[config.mk]
export PLATFORM = asap7
export DESIGN_NAME = io_store_rmw_sequencer_flat
export DESIGN_NICKNAME = d
export VERILOG_FILES = /design/src/rtl/io_store_rmw_sequencer_if.sv /design/src/rtl/io_store_rmw_sequencer.sv /design/src/flat_wrapper.sv
export SDC_FILE = /design/constraint.sdc
export NUM_CORES = 1
export LEC_CHECK = 0
export ABC_AREA = 1
export BUFFER_PORTS_ARGS = -buffer_cell BUFx4_ASAP7_75t_R
export CAP_MARGIN = 20
export CORE_AREA = 2.5 2.5 16.9 17.1
export CORNER = BC
export DETAILED_ROUTE_END_ITERATION = 7
export DIE_AREA = 0 0 19.4 19.6
export PLACE_DENSITY = 0.55
export SYNTH_ARGS = -nofsm -noshare
export SYNTH_HDL_FRONTEND = slang
export SYNTH_SLANG_ARGS = --single-unit
export TNS_END_PERCENT = 30
[constraint.sdc]
# times in ps, capacitances in fF
create_clock -name clk -period 485 [get_ports clk]
set_clock_uncertainty 10 [all_clocks]
set_input_delay 97 -clock clk [delete_from_list [all_inputs] [get_ports clk]]
set_output_delay 97 -clock clk [all_outputs]
set_load 2 [all_outputs]
[src/rtl/io_store_rmw_sequencer_if.sv]
`default_nettype none
// ---------------------------------------------------------------------------
// io_store_rmw_sequencer_if : request, IO bus, alignment and completion signals
// Revision: 1.0
// ---------------------------------------------------------------------------
interface io_store_rmw_sequencer_if #(
  parameter int DATABITWIDTH = 16
);
  logic                    StoreReq_Valid;
  logic                    StoreReq_Ready;
  logic [3:0]              MinorOpcodeIn;
  logic [DATABITWIDTH-1:0] DataAddrIn;
  logic [DATABITWIDTH-1:0] DataIn;

  logic                    IORead_Valid;
  logic                    IORead_Ready;
  logic [DATABITWIDTH-1:0] IORead_Addr;
  logic                    IOResp_Valid;
  logic [DATABITWIDTH-1:0] IOResp_Data;
  logic                    IOResp_Err;

  logic [3:0]              Align_MinorOpcode;
  logic [DATABITWIDTH-1:0] Align_Addr;
  logic [DATABITWIDTH-1:0] Align_Data;
  logic [DATABITWIDTH-1:0] Align_ReadData;
  logic [DATABITWIDTH-1:0] Align_Result;

  logic                    IOWrite_Valid;
  logic                    IOWrite_Ready;
  logic [DATABITWIDTH-1:0] IOWrite_Addr;
  logic [DATABITWIDTH-1:0] IOWrite_Data;

  logic                    Done_Valid;
  logic                    Done_Err;

  // Sequencer side: it masters the IO bus and the alignment hand-off.
  modport master (
    input  StoreReq_Valid, MinorOpcodeIn, DataAddrIn, DataIn,
    input  IORead_Ready, IOResp_Valid, IOResp_Data, IOResp_Err,
    input  Align_Result, IOWrite_Ready,
    output StoreReq_Ready, IORead_Valid, IORead_Addr,
    output Align_MinorOpcode, Align_Addr, Align_Data, Align_ReadData,
    output IOWrite_Valid, IOWrite_Addr, IOWrite_Data, Done_Valid, Done_Err
  );

  modport slave (
    output StoreReq_Valid, MinorOpcodeIn, DataAddrIn, DataIn,
    output IORead_Ready, IOResp_Valid, IOResp_Data, IOResp_Err,
    output Align_Result, IOWrite_Ready,
    input  StoreReq_Ready, IORead_Valid, IORead_Addr,
    input  Align_MinorOpcode, Align_Addr, Align_Data, Align_ReadData,
    input  IOWrite_Valid, IOWrite_Addr, IOWrite_Data, Done_Valid, Done_Err
  );
endinterface

`default_nettype wire

[src/rtl/io_store_rmw_sequencer.sv]
`default_nettype none
// ---------------------------------------------------------------------------
// io_store_rmw_sequencer : read-modify-write sequencing of sub-word IO stores
// Revision: 1.0
// ---------------------------------------------------------------------------
module io_store_rmw_sequencer #(
  parameter int DATABITWIDTH = 16,
  parameter int READ_TIMEOUT = 255
) (
  input  wire logic                 clk,
  input  wire logic                 async_rst,
  io_store_rmw_sequencer_if.master  bus
);

  localparam int ADDRLSB = $clog2(DATABITWIDTH / 8);
  localparam int CNTW    = (READ_TIMEOUT < 2) ? 1 : $clog2(READ_TIMEOUT + 1);
  localparam logic [2:0]              NATSZ      = 3'(ADDRLSB);
  localparam logic [DATABITWIDTH-1:0] ALIGN_MASK = ~(DATABITWIDTH'((1 << ADDRLSB) - 1));
  localparam logic [CNTW-1:0]         CNT_LAST   = CNTW'(READ_TIMEOUT - 1);

  typedef enum logic [2:0] {
    IDLE    = 3'd0,
    RD_REQ  = 3'd1,
    RD_WAIT = 3'd2,
    MERGE   = 3'd3,
    WR_REQ  = 3'd4,
    DONE    = 3'd5
  } state_t;

  state_t                  state;
  state_t                  next_state;

  logic [3:0]              opcode_reg;
  logic [DATABITWIDTH-1:0] addr_reg;
  logic [DATABITWIDTH-1:0] data_reg;
  logic [DATABITWIDTH-1:0] rdata_reg;
  logic [DATABITWIDTH-1:0] wdata_reg;
  logic [CNTW-1:0]         wait_cnt;
  logic                    err_reg;

  logic                    accept;
  logic                    rd_handshake;
  logic                    wr_handshake;
  logic                    timeout;
  logic                    resp_ok;
  logic                    resp_bad;
  logic [2:0]              req_size;

  assign req_size     = {1'b0, bus.MinorOpcodeIn[1:0]};
  assign accept       = bus.StoreReq_Valid && bus.StoreReq_Ready;
  assign rd_handshake = (state == RD_REQ) && bus.IORead_Ready;
  assign wr_handshake = (state == WR_REQ) && bus.IOWrite_Ready;
  // The cycle in which the counter would reach READ_TIMEOUT is the last wait cycle.
  assign timeout      = (state == RD_WAIT) && (wait_cnt == CNT_LAST);
  assign resp_ok      = (state == RD_WAIT) && bus.IOResp_Valid && !bus.IOResp_Err;
  assign resp_bad     = (state == RD_WAIT) && bus.IOResp_Valid && bus.IOResp_Err;

  // Ready is forced low while reset is held, even though the state reads IDLE.
  assign bus.StoreReq_Ready    = (state == IDLE) && !async_rst;
  assign bus.IORead_Valid      = (state == RD_REQ);
  assign bus.IOWrite_Valid     = (state == WR_REQ);
  assign bus.Done_Valid        = (state == DONE);
  assign bus.Done_Err          = err_reg;

  assign bus.IORead_Addr       = addr_reg & ALIGN_MASK;
  assign bus.IOWrite_Addr      = addr_reg & ALIGN_MASK;
  assign bus.IOWrite_Data      = wdata_reg;

  assign bus.Align_MinorOpcode = opcode_reg;
  assign bus.Align_Addr        = addr_reg;
  assign bus.Align_Data        = data_reg;
  assign bus.Align_ReadData    = rdata_reg;

  always_ff @(posedge clk or posedge async_rst) begin
    if (async_rst) begin
      state <= IDLE;
    end else begin
      state <= next_state;
    end
  end

  always_comb begin
    next_state = state;
    unique case (state)
      IDLE: begin
        if (accept) begin
          if (req_size < NATSZ) begin
            next_state = RD_REQ;
          end else if (req_size == NATSZ) begin
            next_state = WR_REQ;
          end else begin
            next_state = DONE;
          end
        end
      end
      RD_REQ: begin
        if (bus.IORead_Ready) begin
          next_state = RD_WAIT;
        end
      end
      RD_WAIT: begin
        // A response in the timeout cycle takes priority over the abort.
        if (bus.IOResp_Valid) begin
          next_state = bus.IOResp_Err ? DONE : MERGE;
        end else if (timeout) begin
          next_state = DONE;
        end
      end
      MERGE: begin
        next_state = WR_REQ;
      end
      WR_REQ: begin
        if (bus.IOWrite_Ready) begin
          next_state = DONE;
        end
      end
      DONE: begin
        next_state = IDLE;
      end
      default: begin
        next_state = IDLE;
      end
    endcase
  end

  always_ff @(posedge clk or posedge async_rst) begin
    if (async_rst) begin
      opcode_reg <= '0;
      addr_reg   <= '0;
      data_reg   <= '0;
      rdata_reg  <= '0;
      wdata_reg  <= '0;
      wait_cnt   <= '0;
      err_reg    <= 1'b0;
    end else begin
      if (accept) begin
        opcode_reg <= bus.MinorOpcodeIn;
        addr_reg   <= bus.DataAddrIn;
        data_reg   <= bus.DataIn;
        wdata_reg  <= bus.DataIn;
        err_reg    <= (req_size > NATSZ);
      end

      if (rd_handshake) begin
        wait_cnt <= '0;
      end else if (state == RD_WAIT) begin
        wait_cnt <= wait_cnt + 1'b1;
      end

      if (resp_ok) begin
        rdata_reg <= bus.IOResp_Data;
      end

      if (resp_bad || (timeout && !bus.IOResp_Valid)) begin
        err_reg <= 1'b1;
      end

      // Merged word is sampled once; the write phase then holds it stable.
      if (state == MERGE) begin
        wdata_reg <= bus.Align_Result;
      end

      if (wr_handshake) begin
        err_reg <= 1'b0;
      end
    end
  end

endmodule

`default_nettype wire

[src/flat_wrapper.sv]
// flat-port wrapper written by rule: the top's interface ports become plain ports
module io_store_rmw_sequencer_flat 
#(
  parameter int DATABITWIDTH = 16,
  parameter int READ_TIMEOUT = 255
)
  (clk, async_rst, bus_StoreReq_Valid, bus_MinorOpcodeIn, bus_DataAddrIn, bus_DataIn, bus_IORead_Ready, bus_IOResp_Valid, bus_IOResp_Data, bus_IOResp_Err, bus_Align_Result, bus_IOWrite_Ready, bus_StoreReq_Ready, bus_IORead_Valid, bus_IORead_Addr, bus_Align_MinorOpcode, bus_Align_Addr, bus_Align_Data, bus_Align_ReadData, bus_IOWrite_Valid, bus_IOWrite_Addr, bus_IOWrite_Data, bus_Done_Valid, bus_Done_Err);
  io_store_rmw_sequencer_if #(.DATABITWIDTH(DATABITWIDTH)) bus_i ();
  input  wire logic clk;
  input  wire logic async_rst;
  input wire logic [$bits(bus_i.StoreReq_Valid)-1:0] bus_StoreReq_Valid;
  input wire logic [$bits(bus_i.MinorOpcodeIn)-1:0] bus_MinorOpcodeIn;
  input wire logic [$bits(bus_i.DataAddrIn)-1:0] bus_DataAddrIn;
  input wire logic [$bits(bus_i.DataIn)-1:0] bus_DataIn;
  input wire logic [$bits(bus_i.IORead_Ready)-1:0] bus_IORead_Ready;
  input wire logic [$bits(bus_i.IOResp_Valid)-1:0] bus_IOResp_Valid;
  input wire logic [$bits(bus_i.IOResp_Data)-1:0] bus_IOResp_Data;
  input wire logic [$bits(bus_i.IOResp_Err)-1:0] bus_IOResp_Err;
  input wire logic [$bits(bus_i.Align_Result)-1:0] bus_Align_Result;
  input wire logic [$bits(bus_i.IOWrite_Ready)-1:0] bus_IOWrite_Ready;
  output wire logic [$bits(bus_i.StoreReq_Ready)-1:0] bus_StoreReq_Ready;
  output wire logic [$bits(bus_i.IORead_Valid)-1:0] bus_IORead_Valid;
  output wire logic [$bits(bus_i.IORead_Addr)-1:0] bus_IORead_Addr;
  output wire logic [$bits(bus_i.Align_MinorOpcode)-1:0] bus_Align_MinorOpcode;
  output wire logic [$bits(bus_i.Align_Addr)-1:0] bus_Align_Addr;
  output wire logic [$bits(bus_i.Align_Data)-1:0] bus_Align_Data;
  output wire logic [$bits(bus_i.Align_ReadData)-1:0] bus_Align_ReadData;
  output wire logic [$bits(bus_i.IOWrite_Valid)-1:0] bus_IOWrite_Valid;
  output wire logic [$bits(bus_i.IOWrite_Addr)-1:0] bus_IOWrite_Addr;
  output wire logic [$bits(bus_i.IOWrite_Data)-1:0] bus_IOWrite_Data;
  output wire logic [$bits(bus_i.Done_Valid)-1:0] bus_Done_Valid;
  output wire logic [$bits(bus_i.Done_Err)-1:0] bus_Done_Err;
  assign bus_i.StoreReq_Valid = bus_StoreReq_Valid;
  assign bus_i.MinorOpcodeIn = bus_MinorOpcodeIn;
  assign bus_i.DataAddrIn = bus_DataAddrIn;
  assign bus_i.DataIn = bus_DataIn;
  assign bus_i.IORead_Ready = bus_IORead_Ready;
  assign bus_i.IOResp_Valid = bus_IOResp_Valid;
  assign bus_i.IOResp_Data = bus_IOResp_Data;
  assign bus_i.IOResp_Err = bus_IOResp_Err;
  assign bus_i.Align_Result = bus_Align_Result;
  assign bus_i.IOWrite_Ready = bus_IOWrite_Ready;
  assign bus_StoreReq_Ready = bus_i.StoreReq_Ready;
  assign bus_IORead_Valid = bus_i.IORead_Valid;
  assign bus_IORead_Addr = bus_i.IORead_Addr;
  assign bus_Align_MinorOpcode = bus_i.Align_MinorOpcode;
  assign bus_Align_Addr = bus_i.Align_Addr;
  assign bus_Align_Data = bus_i.Align_Data;
  assign bus_Align_ReadData = bus_i.Align_ReadData;
  assign bus_IOWrite_Valid = bus_i.IOWrite_Valid;
  assign bus_IOWrite_Addr = bus_i.IOWrite_Addr;
  assign bus_IOWrite_Data = bus_i.IOWrite_Data;
  assign bus_Done_Valid = bus_i.Done_Valid;
  assign bus_Done_Err = bus_i.Done_Err;
  io_store_rmw_sequencer #(.DATABITWIDTH(DATABITWIDTH), .READ_TIMEOUT(READ_TIMEOUT)) u_core (.clk(clk), .async_rst(async_rst), .bus(bus_i));
endmodule
[asap7_excerpts/config.mk]
# Some lines of asap7/config.mk
# The design's config.mk overrides what is set with ?=.
export DONT_USE_CELLS          = *x1p*_ASAP7* *xp*_ASAP7*
export DONT_USE_CELLS          += SDF* ICG*
export PLACE_DENSITY ?= 0.60
export MIN_ROUTING_LAYER       ?= M2
export MIN_CLK_ROUTING_LAYER   ?= M4
export MAX_ROUTING_LAYER       ?= M7
[asap7_excerpts/tech.lef]
# Some lines of asap7/lef/asap7_tech_1x_201209.lef
LAYER M2
  TYPE ROUTING ;
  DIRECTION HORIZONTAL ;
  WIDTH 0.018 ;
  PITCH 0.045 0.036 ;
END M2
LAYER M3
  TYPE ROUTING ;
  DIRECTION VERTICAL ;
  PITCH 0.036 ;
  WIDTH 0.018 ;
END M3
LAYER M4
  TYPE ROUTING ;
  DIRECTION HORIZONTAL ;
  PITCH 0.048 ;
  WIDTH 0.024 ;
END M4
LAYER M5
  TYPE ROUTING ;
  DIRECTION VERTICAL ;
  PITCH 0.048 ;
  WIDTH 0.024 ;
END M5
LAYER M6
  TYPE ROUTING ;
  DIRECTION HORIZONTAL ;
  PITCH 0.064 ;
  WIDTH 0.032 ;
END M6
LAYER M7
  TYPE ROUTING ;
  DIRECTION VERTICAL ;
  PITCH 0.064 ;
  WIDTH 0.032 ;
  TYPE ROUTING ;
  DIRECTION VERTICAL ;
END M7
# Some lines of asap7/lef/asap7sc7p5t_28_R_1x_220121a.lef
SITE asap7sc7p5t
  CLASS CORE ;
  SIZE 0.054 BY 0.270 ;
END asap7sc7p5t
[asap7_excerpts/setRC.tcl]
# Some lines of asap7/setRC.tcl
# kohm/um and fF/um, for estimates until the routed wires are extracted.
set_layer_rc -layer M2 -resistance 4.62311E-02 -capacitance 1.84542E-01
set_layer_rc -layer M3 -resistance 3.63251E-02 -capacitance 1.53955E-01
set_layer_rc -layer M4 -resistance 2.03083E-02 -capacitance 1.89434E-01
set_layer_rc -layer M5 -resistance 1.93005E-02 -capacitance 1.71593E-01
set_layer_rc -layer M6 -resistance 1.18619E-02 -capacitance 1.76146E-01
set_layer_rc -layer M7 -resistance 1.25311E-02 -capacitance 1.47030E-01
set_wire_rc -signal -resistance 3.23151E-02 -capacitance 1.73323E-01
set_wire_rc -clock -resistance 5.13971E-02 -capacitance 1.44549E-01
[asap7_excerpts/cells.lib]
/* Excerpt of the cell library that the flow read, with its values unchanged. It holds, for a
   selection of cell families, the type with the most instances after synthesis of the first run.
   Some cells of the worst setup path after synthesis of the first run are included. Some of that
   path's arcs have their delay table, with only the index points near the path's slews and loads.
   Where several tables fit an arc's edges, the slowest sets its delay; tables that set no delay on
   this path are left out. The other tables are samples, cut to their first index points. Units and
   nominal conditions, the same in each file, are given once. Other cells, attributes and tables are
   omitted. */
/* asap7/lib/NLDM/asap7sc7p5t_AO_RVT_FF_nldm_211120.lib.gz */
library (asap7sc7p5t_AO_RVT_FF_nldm_211120) {
  delay_model : table_lookup;
  capacitive_load_unit (1,ff);
  leakage_power_unit : "1pW";
  time_unit : "1ps";
  voltage_unit : "1V";
  input_threshold_pct_fall : 50;
  input_threshold_pct_rise : 50;
  nom_temperature : 0;
  nom_voltage : 0.77;
  output_threshold_pct_fall : 50;
  output_threshold_pct_rise : 50;
  slew_lower_threshold_pct_fall : 10;
  slew_lower_threshold_pct_rise : 10;
  slew_upper_threshold_pct_fall : 90;
  slew_upper_threshold_pct_rise : 90;
  operating_conditions (PVT_0P77V_0C) {
    process : 1;
    temperature : 0;
    voltage : 0.77;
  }
  power_lut_template (power_template_7x7_x1) {
    variable_1 : input_transition_time;
    variable_2 : total_output_net_capacitance;
  }
  cell (AO21x1_ASAP7_75t_R) {
    area : 0.08748;
    leakage_power () {
      value : 82.0151;
    }
    pin (Y) {
      direction : output;
      function : "(A1 * A2) + (B)";
      internal_power () {
        related_pin : "B";
        when : "(!A1 * !A2)";
        rise_power (power_template_7x7_x1) {
          index_1 ("5, 10");
          index_2 ("0.72, 1.44");
          values ( \
            "0.124563, 0.130423", \
            "0.118582, 0.123404" \
          );
        }
      }
    }
    pin (A1) {
      direction : input;
      capacitance : 0.620008;
      rise_capacitance : 0.620008;
      fall_capacitance : 0.611597;
    }
    pin (A2) {
      direction : input;
      capacitance : 0.634173;
      rise_capacitance : 0.634173;
      fall_capacitance : 0.634001;
    }
    pin (B) {
      direction : input;
      capacitance : 0.634463;
      rise_capacitance : 0.626818;
      fall_capacitance : 0.634463;
    }
  }
}
/* asap7/lib/NLDM/asap7sc7p5t_INVBUF_RVT_FF_nldm_220122.lib.gz */
library (asap7sc7p5t_INVBUF_RVT_FF_nldm_211120) {
  lu_table_template (delay_template_7x7_x1) {
    variable_1 : input_net_transition;
    variable_2 : total_output_net_capacitance;
  }
  cell (BUFx2_ASAP7_75t_R) {
    area : 0.0729;
    pin (Y) {
      direction : output;
      function : "A";
      timing () {
        related_pin : "A";
        timing_sense : positive_unate;
        timing_type : combinational;
        cell_rise (delay_template_7x7_x1) {
          index_1 ("40, 80");
          index_2 ("46.08, 92.16");
          values ( \
            "80.7705, 141.482", \
            "85.8452, 146.558" \
          );
        }
      }
    }
    pin (A) {
      direction : input;
      capacitance : 0.577042;
      rise_capacitance : 0.577042;
      fall_capacitance : 0.576706;
    }
  }
  cell (INVx1_ASAP7_75t_R) {
    area : 0.04374;
    leakage_power () {
      value : 32.6162;
    }
    pin (Y) {
      direction : output;
      function : "!A";
      timing () {
        related_pin : "A";
        timing_sense : negative_unate;
        timing_type : combinational;
        cell_rise (delay_template_7x7_x1) {
          index_1 ("5, 10");
          index_2 ("2.88, 5.76, 11.52");
          values ( \
            "10.9386, 18.4988, 33.611", \
            "12.5882, 20.1878, 35.2695" \
          );
        }
      }
    }
    pin (A) {
      direction : input;
      capacitance : 0.683716;
      rise_capacitance : 0.683678;
      fall_capacitance : 0.683716;
    }
  }
}
/* asap7/lib/NLDM/asap7sc7p5t_OA_RVT_FF_nldm_211120.lib.gz */
library (asap7sc7p5t_OA_RVT_FF_nldm_211120) {
  lu_table_template (delay_template_7x7_x1) {
    variable_1 : input_net_transition;
    variable_2 : total_output_net_capacitance;
  }
  cell (OAI21x1_ASAP7_75t_R) {
    area : 0.11664;
    pin (Y) {
      direction : output;
      function : "(!A1 * !A2) + (!B)";
      timing () {
        related_pin : "B";
        timing_sense : negative_unate;
        timing_type : combinational;
        when : "(!A1 * A2)";
        cell_rise (delay_template_7x7_x1) {
          index_1 ("10, 20");
          index_2 ("0.72, 1.44");
          values ( \
            "5.77036, 7.0775", \
            "7.50921, 9.28714" \
          );
        }
      }
    }
    pin (A1) {
      direction : input;
      capacitance : 1.23921;
      rise_capacitance : 1.23921;
      fall_capacitance : 1.22492;
    }
    pin (A2) {
      direction : input;
      capacitance : 1.07892;
      rise_capacitance : 1.07761;
      fall_capacitance : 1.07892;
    }
    pin (B) {
      direction : input;
      capacitance : 1.37889;
      rise_capacitance : 1.37827;
      fall_capacitance : 1.37889;
    }
  }
}
/* asap7/lib/NLDM/asap7sc7p5t_SIMPLE_RVT_FF_nldm_211120.lib.gz */
library (asap7sc7p5t_SIMPLE_RVT_FF_nldm_250407) {
  lu_table_template (delay_template_7x7) {
    variable_1 : input_net_transition;
    variable_2 : total_output_net_capacitance;
  }
  cell (AND4x1_ASAP7_75t_R) {
    area : 0.10206;
    pin (Y) {
      direction : output;
      function : "(A * B * C * D)";
      timing () {
        related_pin : "C";
        timing_sense : positive_unate;
        timing_type : combinational;
        cell_rise (delay_template_7x7) {
          index_1 ("160, 320");
          index_2 ("1.44, 2.88");
          values ( \
            "37.5717, 42.7477", \
            "45.6135, 51.1884" \
          );
        }
      }
    }
    pin (A) {
      direction : input;
      capacitance : 0.65759;
      rise_capacitance : 0.656388;
      fall_capacitance : 0.65759;
    }
    pin (B) {
      direction : input;
      capacitance : 0.613859;
      rise_capacitance : 0.613859;
      fall_capacitance : 0.603316;
    }
    pin (C) {
      direction : input;
      capacitance : 0.612111;
      rise_capacitance : 0.612111;
      fall_capacitance : 0.600632;
    }
    pin (D) {
      direction : input;
      capacitance : 0.630056;
      rise_capacitance : 0.630056;
      fall_capacitance : 0.617848;
    }
  }
  cell (NOR2x1_ASAP7_75t_R) {
    area : 0.08748;
    pin (Y) {
      direction : output;
      function : "(!A * !B)";
      timing () {
        related_pin : "B";
        timing_sense : negative_unate;
        timing_type : combinational;
        cell_fall (delay_template_7x7) {
          index_1 ("10, 20, 40");
          index_2 ("0.72, 1.44");
          values ( \
            "7.09374, 9.07232", \
            "8.81029, 11.4265", \
            "11.1162, 14.5169" \
          );
        }
      }
    }
    pin (A) {
      direction : input;
      capacitance : 1.08944;
      rise_capacitance : 1.05275;
      fall_capacitance : 1.08944;
    }
    pin (B) {
      direction : input;
      capacitance : 1.10419;
      rise_capacitance : 1.10419;
      fall_capacitance : 1.10223;
    }
  }
}
/* asap7/lib/NLDM/asap7sc7p5t_SEQ_RVT_FF_nldm_220123.lib */
library (asap7sc7p5t_SEQ_RVT_FF_nldm_220123) {
  power_lut_template (passive_power_template_7x1) {
    variable_1 : input_transition_time;
  }
  cell (DFFASRHQNx1_ASAP7_75t_R) {
    area : 0.37908;
    leakage_power () {
      value : 190.671;
    }
    pin (QN) {
      direction : output;
      function : "IQN";
    }
    pin (CLK) {
      direction : input;
      capacitance : 0.503152;
      rise_capacitance : 0.503152;
      fall_capacitance : 0.502958;
      internal_power () {
        when : "(!D * !RESETN * !SETN * !QN)";
        rise_power (passive_power_template_7x1) {
          index_1 ("5, 10, 20");
          values ( \
            "0.3345, 0.32966, 0.324972" \
          );
        }
      }
    }
    pin (D) {
      direction : input;
      capacitance : 0.623429;
      rise_capacitance : 0.623429;
      fall_capacitance : 0.620511;
    }
    pin (RESETN) {
      direction : input;
      capacitance : 0.802909;
      rise_capacitance : 0.802909;
      fall_capacitance : 0.800303;
    }
    pin (SETN) {
      direction : input;
      capacitance : 1.16446;
      rise_capacitance : 1.16211;
      fall_capacitance : 1.16446;
    }
    ff (IQN,IQNN) {
      clear : "!SETN";
      clocked_on : "CLK";
      next_state : "!D";
      preset : "!RESETN";
    }
  }
}
# == After elaboration in Yosys (flattened, before gate mapping) ==
# Index checks and enable logic that the tools add are counted.
# word_totals
regBits,80
inputBits,75
word_cells,56
# op_classes
n_addsub,1
magnitude_cmp,2
eq_ne,11
muxes,16
reduce_logical,18
# op_table
op,n
16-bit two-way mux,2
3-bit two-way mux,7
8-bit two-way mux,2
3-bit case mux with 5 select lines,1
1-bit logical AND,9
"8-bit by 1-bit adder with 8-bit output, second input constant",1
"8-bit equality test, second input constant",1
"3-bit by 2-bit equality test with 1-bit output, second input constant",2
"3-bit equality test, second input constant",2
1-bit two-way mux,4
"2-bit inequality test, second input constant",2
4-bit AND reduction,1
2-bit nonzero test,2
"3-bit by 1-bit equality test with 1-bit output, second input constant",1
1-bit zero test,3
3-bit zero test,1
"3-bit by 2-bit inequality test with 1-bit output, second input constant",1
3-bit nonzero test,1
"2-bit by 1-bit equality test with 1-bit output, second input constant",1
"2-bit by 1-bit > comparator with 1-bit output, second input constant",1
"2-bit by 1-bit < comparator with 1-bit output, second input constant",1
"2-bit by 1-bit inequality test with 1-bit output, second input constant",1
1-bit logical OR,1

# == Longest topological paths before layout ==
# Gate-level depths: netlist of the first run.
# depth
word_depth,6
mapped_depth,8
ltp_nobuf,7

# == Least setup slack after synthesis of the first run ==
# No wires, ideal clock.
# synth_path
kind,input to register
start,in async_rst
end,reg u_core.wdata_reg[8] (netlist: u_core.bus.IOWrite_Data[8])
arrival_time_ps,288.8
required_ps,459.7
setup_slack_ps,171.0
stages,5
n_path_buf,1
cell_sequence,INVx1 BUFx2 AND4x1 NOR2x1 OAI21x1
# synth_via
elab_chain_cells,4
# synth_lines
item,line,text
from (decl),flat_wrapper.sv:10,input wire logic async_rst;
1-bit zero test,io_store_rmw_sequencer.sv:59,assign bus.StoreReq_Ready = (state == IDLE) && !async_rst;
1-bit logical AND,io_store_rmw_sequencer.sv:59,
1-bit logical AND,io_store_rmw_sequencer.sv:50,assign accept = bus.StoreReq_Valid && bus.StoreReq_Ready;
2-bit nonzero test (no line),n/a,
to (signal assigned),io_store_rmw_sequencer.sv:140,wdata_reg <= bus.DataIn;
to (signal assigned),io_store_rmw_sequencer.sv:160,wdata_reg <= bus.Align_Result;
to (decl),io_store_rmw_sequencer.sv:37,logic [DATABITWIDTH-1:0] wdata_reg;
# Every way passes these cells.
# A chain may end at the register's enable or synchronous reset.

# == Final worst setup path of the first run ==
# layout_path
start,reg u_core.state[0]
end,out bus_IORead_Valid
# layout_via
elab_chain_cells,1
# layout_lines
item,line,text
from (decl),io_store_rmw_sequencer.sv:30,state_t state;
from (signal assigned),io_store_rmw_sequencer.sv:78,state <= next_state;
3-bit by 1-bit equality test with 1-bit output,io_store_rmw_sequencer.sv:60,assign bus.IORead_Valid = (state == RD_REQ);
to (decl),flat_wrapper.sv:22,output wire logic [$bits(bus_i.IORead_Valid)-1:0] bus_IORead_Valid;
# Every way passes these cells.

# == The excerpt's cells in the synthesized netlist of the first run ==
# synth_cell_usage
cell,n,area_um2
INVx1,89,3.893
DFFASRHQNx1,80,30.326
AO21x1,54,4.724
BUFx2,45,3.280
NOR2x1,37,3.237
OAI21x1,23,2.683
AND4x1,16,1.633
types not in the excerpt (22),111,10.964
total,455,60.740

# == Cell delays on the worst setup path before layout of the first run ==
# No wires, ideal clock.
# synth_launch
kind,input to register
input_arrival_ps,97.0
# synth_arcs
cell,pins,edges,input_transition_ps,load_fF,arc_delay_ps,t_out_ps
INVx1,A -> Y,fall -> rise,0.0,7.33,20.9,117.9
BUFx2,A -> Y,rise -> rise,44.9,69.74,112.6,230.5
AND4x1,C -> Y,rise -> rise,210.8,1.73,41.2,271.7
NOR2x1,B -> Y,rise -> fall,19.5,1.38,11.1,282.8
OAI21x1,B -> Y,fall -> rise,12.2,0.62,6.0,288.8
# synth_capture
arrival_time_ps,288.8
required_ps,459.7
setup_slack_ps,171.0

==> results of run 1 <==
-- layer usage --
layer  vias up  GRT usage, %  wire length [µm]  share of wire [%]
M1        1745             -                 -                  -
M2        2450         11.44               681                 38
M3         296         8.944               685                 38
M4          86         4.682               280                 15
M5           0         3.413               164                9.1
M6           0             0                 0                  0
M7           -             0                 0                  0
-- cell usage after synthesis (all sizes together) --
cell type  count
TIEHI          1
DFFASRHQN     80
NOR3           2
OA22           1
OR2            1
NOR2          39
BUF           52
NAND3          3
OA21           3
INV           91
NAND2         15
XOR2           1
TIELO          1
AND3          40
AOI21          4
AND4          16
OAI21         23
AO21          57
AND2          25
-- cell type report --
type                       count  share of cell area, %
multi-input combinational    230                  26.52
clock buffer                  10                  1.317
tie                           82                  4.320
sequential                    80                  36.53
tap                          106                  3.723
clock inverter                 6                 0.6322
inverter                      91                  4.882
timing repair buffer         180                  22.08
-- worst max-delay path, stage by stage, from the launching register on --
cell and delay [ps]:
DFFASRHQNx1 64, INVx1 63, AND3x1 37, BUFx4 22
-- path summary, 6_finish.rpt --
kind / depth (start not counted) / end / start / slack [ps]
worst min register to register: 1 / u_core.bus.IOWrite_Data[1]$_DFFE_PP0P_ / u_core.bus.IOWrite_Data[1]$_DFFE_PP0P_ / 28
worst max register to register: 6 / u_core.bus.Align_Addr[7]$_DFFE_PP0P_ / u_core.state[0]$_DFFE_PP0P_ / 205
worst min-delay path: 1 / u_core.bus.IOWrite_Data[1]$_DFFE_PP0P_ / u_core.bus.IOWrite_Data[1]$_DFFE_PP0P_ / 28
worst max-delay path: 3 / bus_IORead_Valid / u_core.state[0]$_DFFE_PP0P_ / 143
min in group asynchronous: 2 / u_core.wait_cnt[5]$_DFFE_PP0P_ / async_rst / 71
max in group asynchronous: 4 / u_core.state[0]$_DFFE_PP0P_ / async_rst / 273
-- metrics by stage --
step	hold WS [ps]	power (mW)	std cells	area (µm²)	setup slack, ps
detailed placement	28.09	1.195	769	81.40	135.1
finish	27.97	1.333	785	83.02	142.6
floorplan	26.90	0.9105	535	64.24	171.0
global route	29.19	1.390	785	83.02	133.5
global placement	27.85	1.190	769	81.40	138.6
CTS	28.17	1.351	785	83.02	140.6
-- registers in the layout (all words and copies together) (netlist names) --
register	cells
u_core.bus.Align_Data	16
u_core.bus.Align_Addr	16
u_core.bus.Align_ReadData	16
u_core.bus.Done_Err	1
u_core.bus.Align_MinorOpcode	4
u_core.wait_cnt	8
u_core.bus.IOWrite_Data	16
u_core.state	3
-- where the power goes --
| part | leakage [nW] | switching [mW] | internal [mW] |
|---|---|---|---|
| clock | 1.23 | 0.0967 | 0.0620 |
| sequential | 8.93 | 0.0594 | 0.378 |
| combinational | 30.2 | 0.353 | 0.383 |
| total | 40.3 | 0.509 | 0.823 |
-- cells by family after synthesis --
kind of cell / after synthesis / share of synthesized area [%]
buffers and inverters: 143 / 13.68
AOI/OAI and AO/OA: 88 / 14.21
and+or+nand+nor: 141 / 21.77
xor gates and xnor gates: 1 / 0.2640
other: 2 / 0.1440
DFF: 80 / 49.93
==> results.cfg, run 1 <==
[clocking]
clock_latency_ps = 48
cts_sinks = 80
cts_tree = built
path_clk_slew_ps = 20
cts_hold_buf = 0
cts_buffers = 9
clockRootBuffer = BUFx4
cts_resized = 0
post-cts-setup-buffers = 0
clockBufferDepth = 2
cts_max_level = 3

[yosys]
synthCells = 455
yosysTopAreaCell = DFFASRHQNx1
ys_seq_elements = 80
netlist.area_leader.share_pct = 49.93
ys_top_cells_by_area = DFFASRHQNx1 (50%), AO21x1 (7.8%), INVx1 (6.4%), AND3x1 (5.8%), BUFx2 (5.4%)
syn_area_um2 = 60.74
yosysUniqueCellTypes = 29
yosys_warnings = 1
avgSynthCellArea_um2 = 0.1335
synth_seq_area_share_pct = 49.93

[finish]
mostFrequentLayoutCells = BUFx4 (186), INVx1 (88), DFFASRHQNx1 (80), TIEHIx1 (80), AO21x1 (54)
area_growth_syn_to_layout_pct = 36.68
drive_above_1_share_pct = 34.90
regArea_um2 = 30.33
fin_nets = 749
diodes = 0
multiInputGateArea_um2 = 22.02
fill_cells = 1039
final_common_cell = BUFx4
final_util_pct = 40.54

[power]
max-vdd-ir-drop_mv = 3.141
powerDensity_mw_per_mm2 = 16050
p_leak_nw = 40.35

[timing]
tns_ps = 0
drv_slew = 0
timing.fmax_mhz = 2920
rsz0062_at_grt = false
max_slew.worst_pin.slew_ps = 158.1
fin_crit_ps = 342.4
relSlewSlack_pct = 50.59
fin_crit_sh_pct = 70.61
hold_viol = 0
setup_violations = 0

[status]
status = finished, final reports clean

[route]
dr.pass1.iters = 4
num_vias = 4577
totalWireLength_um = 1811
drcViolationCount = 0
vias_per_cell = 5.831
postRouteAntennaNets = 0
wl_per_cell_um = 2.307
drt-initial-drc-count = 76

[die]
rows = 53
die_h_um = 19.60
coreArea_um2 = 204.8
start_util_pct = 29.66
ioPinCount = 180
die_area_um2 = 380.2
chipWidth_um = 19.40

[critical_path]
cp-start-kind = register
critPathKind = reg2out
critPathMaxFanout = 19
worst_setup_path_end_kind = output pin
worstPathRequired_ps = 378
worstPathArrival_ps = 235

[global_route]
grt_pass1_wl_um = 2697
grt_usage_pct = 5.678
grt_pass1_vias = 4496
grt_max_degree = 45
overflow = 0

[run]
drv_cap = 0

[min_path]
holdCritPathClass = reg2reg

[placement]
hpwl_um = 1444
place.gp.congestion = 0.5253
portBuffers = 177
Note: power is estimated with default switching activity, not from simulation.
==> run 2: changes to the inputs <==
--- a/config.mk
+++ b/config.mk
@@ -5,13 +5,13 @@
 export SDC_FILE = /design/constraint.sdc
 export NUM_CORES = 1
 export LEC_CHECK = 0
-export ABC_AREA = 1
+export ABC_AREA = 0
 export BUFFER_PORTS_ARGS = -buffer_cell BUFx4_ASAP7_75t_R
 export CAP_MARGIN = 20
-export CORE_AREA = 2.5 2.5 16.9 17.1
+export CORE_AREA = 2.5 2.5 16.5 16.7
 export CORNER = BC
 export DETAILED_ROUTE_END_ITERATION = 7
-export DIE_AREA = 0 0 19.4 19.6
+export DIE_AREA = 0 0 19 19.2
 export PLACE_DENSITY = 0.55
 export SYNTH_ARGS = -nofsm -noshare
 export SYNTH_HDL_FRONTEND = slang
==> constraint.sdc (replaced) <==
# times in ps, capacitances in fF
create_clock -name clk -period 340 [get_ports clk]
set_clock_uncertainty 10 [all_clocks]
set_input_delay 68 -clock clk [delete_from_list [all_inputs] [get_ports clk]]
set_output_delay 68 -clock clk [all_outputs]
set_load 2 [all_outputs]
==> run 2 against run 1 <==
Compared with the run above:
- global-route usage down 0.12 points
- area after synthesis shrank 4.7%
- core utilization increased by 1.3 points
- cell area down 3.4%
- setup slack got worse by 77 ps
- synthesized cell count decreased by 10%
- worst hold slack got worse by 1.7 ps
- critical endpoint is now bus_IOWrite_Valid
- register-to-register slack lost 130 ps
- critical path type unchanged
- via count fell by 4.2%
- non-clock buffer count up 1
- power is 50% higher
==> results.cfg, run 2 <==
[critical_path]
reg2reg_depth = 5
crit_chain = INVx1 -> AND3x1 -> BUFx4
crit_path_end = bus_IOWrite_Valid
worstPathRequired_ps = 262
critPathMaxStageDelay_ps = 70
critPathKind = reg2out
worst_setup_path_end_kind = output pin
cp.depth = 3
path_delay_family = flip-flops
cp-start-kind = register
worstPathArrival_ps = 196
rr_startpoint = u_core.state[0]$_DFFE_PP0P_
path_buf_inv = 2
critPathMaxFanout = 10
cp_slowest_cell = DFFASRHQNx1
r2r_slack_ps = 70
reg2reg_to = u_core.bus.IOWrite_Data[0]$_DFFE_PP0P_
setup.worst_path.start = u_core.state[2]$_DFFE_PP0P_

[clocking]
cts_buffers = 9
cts_hold_buf = 0
path_clk_slew_ps = 20
cts_tree = built
post-cts-setup-buffers = 0
clockBufferDepth = 2
cts_sinks = 80
cts_max_level = 3
cts_resized = 0
clock_latency_ps = 48
clockRootBuffer = BUFx4

[finish]
diodes = 0
fin_nets = 702
fill_cells = 960
drive_above_1_share_pct = 47.15
area_growth_syn_to_layout_pct = 38.54
final_cell_area_um2 = 80.23
mostFrequentLayoutCells = BUFx4 (186), DFFASRHQNx1 (80), TIEHIx1 (80), INVx1 (78), OA21x2 (52)
final_common_cell = BUFx4

[global_route]
overflow = 0
grt_usage_pct = 5.555
grt_pass1_vias = 4032
grt_max_degree = 82
grt_pass1_wl_um = 2482

[die]
start_util_pct = 30.19
die_area_um2 = 364.8
rows = 51
die_h_um = 19.20
coreArea_um2 = 191.8
chipWidth_um = 19
ioPinCount = 180

[timing]
timing.hold.ws_ps = 26.31
fin_crit_sh_pct = 80.68
drv_slew = 0
fin_crit_ps = 274.3
rsz0062_at_grt = false
tns_ps = 0
timing.fmax_mhz = 3646
hold_viol = 0
setup_violations = 0
max_slew.worst_pin.slew_ps = 264.2
relSlewSlack_pct = 17.43

[route]
drt-initial-drc-count = 150
dr.pass1.iters = 4
num_vias = 4384
vias_per_cell = 5.973
drcViolationCount = 0
totalWireLength_um = 1709
wl_per_cell_um = 2.328
postRouteAntennaNets = 0

[yosys]
yosysTopAreaCell = DFFASRHQNx1
synth_most_common_cell = DFFASRHQNx1
ys_seq_elements = 80
syn_area_um2 = 57.91
synth-async-reset-ratio_pct = 100.0
yosysUniqueCellTypes = 29
synthTopCellsByCount = DFFASRHQNx1 (80), INVx1 (78), OA21x2 (52)
synth_ff_type = DFFASRHQNx1
yosys_warnings = 1
netlist.area_leader.share_pct = 52.37
ys_top_cells_by_area = DFFASRHQNx1 (52%), OA21x2 (9.2%), INVx1 (5.9%), BUFx2 (5.8%), OR2x2 (5.6%)
synthCells = 408
synth_seq_area_share_pct = 52.37
avgSynthCellArea_um2 = 0.1419

[power]
max-vdd-ir-drop_mv = 4.295
total_power_mw = 1.997
powerDensity_mw_per_mm2 = 24890
p_leak_nw = 42.44

[placement]
dpl_cell_area_um2 = 78.57
place.gp.congestion = 0.5450
portBuffers = 177
hpwl_um = 1349

[run]
drv_cap = 0

[status]
status = finished, final reports clean

[min_path]
holdCritPathClass = in2reg
==> run 2: worst min path at each step <==
| stage | startpoint | endpoint | slack, ps | cells after the start |
|---|---|---|---|---|
| final | bus_IOResp_Data[5] | u_core.bus.Align_ReadData[5]$_DFFE_PP0P_ | 26 | 2 |
| after global placement | u_core.bus.Align_MinorOpcode[1]$_DFFE_PP0P_ | u_core.bus.Align_MinorOpcode[1]$_DFFE_PP0P_ | 30 | 1 |
| after CTS | bus_IOResp_Data[13] | u_core.bus.Align_ReadData[13]$_DFFE_PP0P_ | 25 | 2 |
| after floorplan | u_core.bus.Align_MinorOpcode[1]$_DFFE_PP0P_ | u_core.bus.Align_MinorOpcode[1]$_DFFE_PP0P_ | 28 | 1 |
| after global routing | bus_IOResp_Data[4] | u_core.bus.Align_ReadData[4]$_DFFE_PP0P_ | 23 | 2 |
| after detailed placement | u_core.bus.Align_MinorOpcode[1]$_DFFE_PP0P_ | u_core.bus.Align_MinorOpcode[1]$_DFFE_PP0P_ | 30 | 1 |
==> run 2: power by group <==
group	leakage [nW]	total, mW	internal [mW]	switching [mW]
Clock	1.29	0.231	0.0944	0.137
Sequential	9.51	0.701	0.591	0.109
Combinational	31.6	1.07	0.616	0.449
==> run 2: worst reg2reg max path: stages (launching register included) <==
cell and delay [ps]:
DFFASRHQNx1 73, INVx1 29, AND3x1 55, OR2x2 57, NOR2x1 17, AO221x1 24
==> run 2: cell type report <==
class	count	area [µm²]	area share, %
clock buffers	10	1.152	1.436
clock inverters	6	0.5103	0.6360
inverters	79	3.470	4.325
multi-input cells	194	19.68	24.53
flip-flops and latches	80	30.33	37.80
well taps	102	2.974	3.707
tie cells	82	3.587	4.470
repair buffers	181	18.53	23.10
==> run 2: routing by layer <==
metal,vias up,global-route usage [%],wire [µm]
M1,1608,-,-
M2,2334,11.95,662
M3,347,8.694,647
M4,95,4.460,279
M5,0,2.714,120
M6,0,0,0
M7,-,0,0
==> run 2: cells by family (layout without fill, tap and decap cells) <==
group	count (synthesis)	in the layout	share of synthesized area [%]
compound gates	81	81	15.79
simple gates	110	110	17.37
other cells	2	82	0.1511
buf+inv	132	276	13.49
xor+xnor	3	3	0.8308
flops	80	80	52.37
==> run 2: per-stage QoR <==
stage	util [%]	cells	setup slack [ps]
floorplan	-	488	37.87
finish	41.82	734	65.70
detailed placement	40.96	718	76.81
global route	41.82	734	59.75
global placement	40.96	718	82.94
CTS	41.82	734	66.01
==> run 3: changes to the inputs <==
==> constraint.sdc (replaced) <==
# times in ps, capacitances in fF
create_clock -name clk -period 260 [get_ports clk]
set_clock_uncertainty 10 [all_clocks]
set_input_delay 52 -clock clk [delete_from_list [all_inputs] [get_ports clk]]
set_output_delay 52 -clock clk [all_outputs]
set_load 2 [all_outputs]
==> run 3 against run 2 <==
Compared with the run above:
- largest power group unchanged
- largest cell class unchanged
- worst hold slack lost 15 ps
- combinational power grew 33%
- die area is the same
- non-clock buffer count grew 5
==> results.cfg, run 3 (synthesis results as in run 2) <==
[placement]
place_ws_ps = 39.92
portBuffers = 177
place.gp.congestion = 0.5396
dpl_cell_area_um2 = 79.02
hpwl_um = 1357

[die]
ioPinCount = 180
die_h_um = 19.20
rows = 51
chipWidth_um = 19
coreArea_um2 = 191.8
start_util_pct = 30.19
die_area_um2 = 364.8

[clocking]
clockRootBuffer = BUFx4
cts_max_level = 3
post-cts-setup-buffers = 0
cts_resized = 0
cts_hold_buf = 0
clockBufferDepth = 2
path_clk_slew_ps = 19
clock_latency_ps = 47
cts_buffers = 9
cts_sinks = 80
cts_tree = built

[timing]
tns_ps = 0
fin_crit_ps = 249.1
max_slew.worst_pin.slew_ps = 175.6
hold_viol = 0
timing.fmax_mhz = 4014
setup_ws_ps = 10.88
drv_slew = 0
setup_violations = 0
relSlewSlack_pct = 45.13
rsz0062_at_grt = false
fin_crit_sh_pct = 95.82

[finish]
mostFrequentLayoutCells = BUFx4 (186), DFFASRHQNx1 (80), TIEHIx1 (80), INVx1 (78), OA21x2 (52)
drive_above_1_share_pct = 47.48
final_util_pct = 42.14
final_common_cell = BUFx4
fill_cells = 999
diodes = 0
final_cell_area_um2 = 80.85
area_growth_syn_to_layout_pct = 39.60
fin_nets = 707

[run]
drv_cap = 0

[critical_path]
critPathMaxFanout = 8
critPathKind = reg2out
cp-start-kind = register
cp_slowest_cell = DFFASRHQNx1
worstPathRequired_ps = 198
critPathMaxStageDelay_ps = 57
worst_setup_path_end_kind = output pin
r2r_slack_ps = 32
worstPathArrival_ps = 187
crit_chain = BUFx3 -> INVx1 -> AND3x1 -> BUFx4

[global_route]
grt_pass1_vias = 4134
grt_pass1_wl_um = 2535
grt_usage_pct = 5.632
overflow = 0
grt_max_degree = 62

[route]
vias_per_cell = 5.935
postRouteAntennaNets = 0
drt-m2-wl_um = 657
num_vias = 4380
dr_wl_m3_um = 662
drt-initial-drc-count = 101
drcViolationCount = 0
totalWireLength_um = 1718
wl_per_cell_um = 2.328
dr.pass1.iters = 4
wl_m4_um = 283

[power]
p_leak_nw = 43.14
powerDensity_mw_per_mm2 = 32700
max-vdd-ir-drop_mv = 5.015

[status]
status = finished, final reports clean

[min_path]
holdCritPathClass = in2reg
[run 3: worst paths after layout]
| check | from | end | cells past startpoint |
|---|---|---|---|
| setup / recovery | u_core.state[0]$_DFFE_PP0P_ | bus_Done_Valid | 4 |
| hold / removal | bus_IOResp_Data[12] | u_core.bus.Align_ReadData[12]$_DFFE_PP0P_ | 2 |
| setup reg to reg | u_core.state[1]$_DFFE_PP0P_ | u_core.bus.IOWrite_Data[8]$_DFFE_PP0P_ | 5 |
| hold reg to reg | u_core.bus.Align_MinorOpcode[1]$_DFFE_PP0P_ | u_core.bus.Align_MinorOpcode[1]$_DFFE_PP0P_ | 1 |
| max in group asynchronous | async_rst | u_core.bus.IOWrite_Data[4]$_DFFE_PP0P_ | 3 |
| min in group asynchronous | async_rst | u_core.state[1]$_DFFE_PP0P_ | 3 |
[run 3: area by class of cell]
| class | count | area (µm²) | area share (%) |
|---|---|---|---|
| tie | 82 | 3.587 | 4.436 |
| clock inverter | 3 | 0.2624 | 0.3246 |
| tap | 102 | 2.974 | 3.679 |
| inverter | 79 | 3.485 | 4.310 |
| sequential | 80 | 30.33 | 37.51 |
| clock buffer | 12 | 1.560 | 1.930 |
| multi-input combinational | 194 | 19.68 | 24.35 |
| timing repair buffer | 186 | 18.97 | 23.46 |
[run 3: per-layer routing]
metal,part of all wire (%),track usage (%)
M2,38,11.71
M6,0,0
M7,0,0
M5,6.6,2.604
M4,16,4.714
M3,39,9.119
[run 3: where the power goes]
group | switching (mW) | internal (mW) | leakage, nW
clock network | 0.167 | 0.159 | 1.49
registers | 0.127 | 0.773 | 9.51
logic | 0.603 | 0.815 | 32.1
total | 0.897 | 1.75 | 43.1
[run 3: critical path: cells and delay by family (launching register included)]
family | cells | cell delay (ps)
buffers and inverters | 3 | 61
and+or+nand+nor | 1 | 20
DFF | 1 | 57
[run 3: metrics by stage]
stage | cells | hold WS [ps] | power, mW
2_1_floorplan | 488 | 28.10 | 1.783
3_3_place_gp | 723 | 29.79 | 2.348
3_5_place_dp | 723 | 31.13 | 2.354
4_1_cts | 738 | 8.895 | 2.682
5_1_grt | 738 | 7.203 | 2.755
6_report | 738 | 11.81 | 2.644
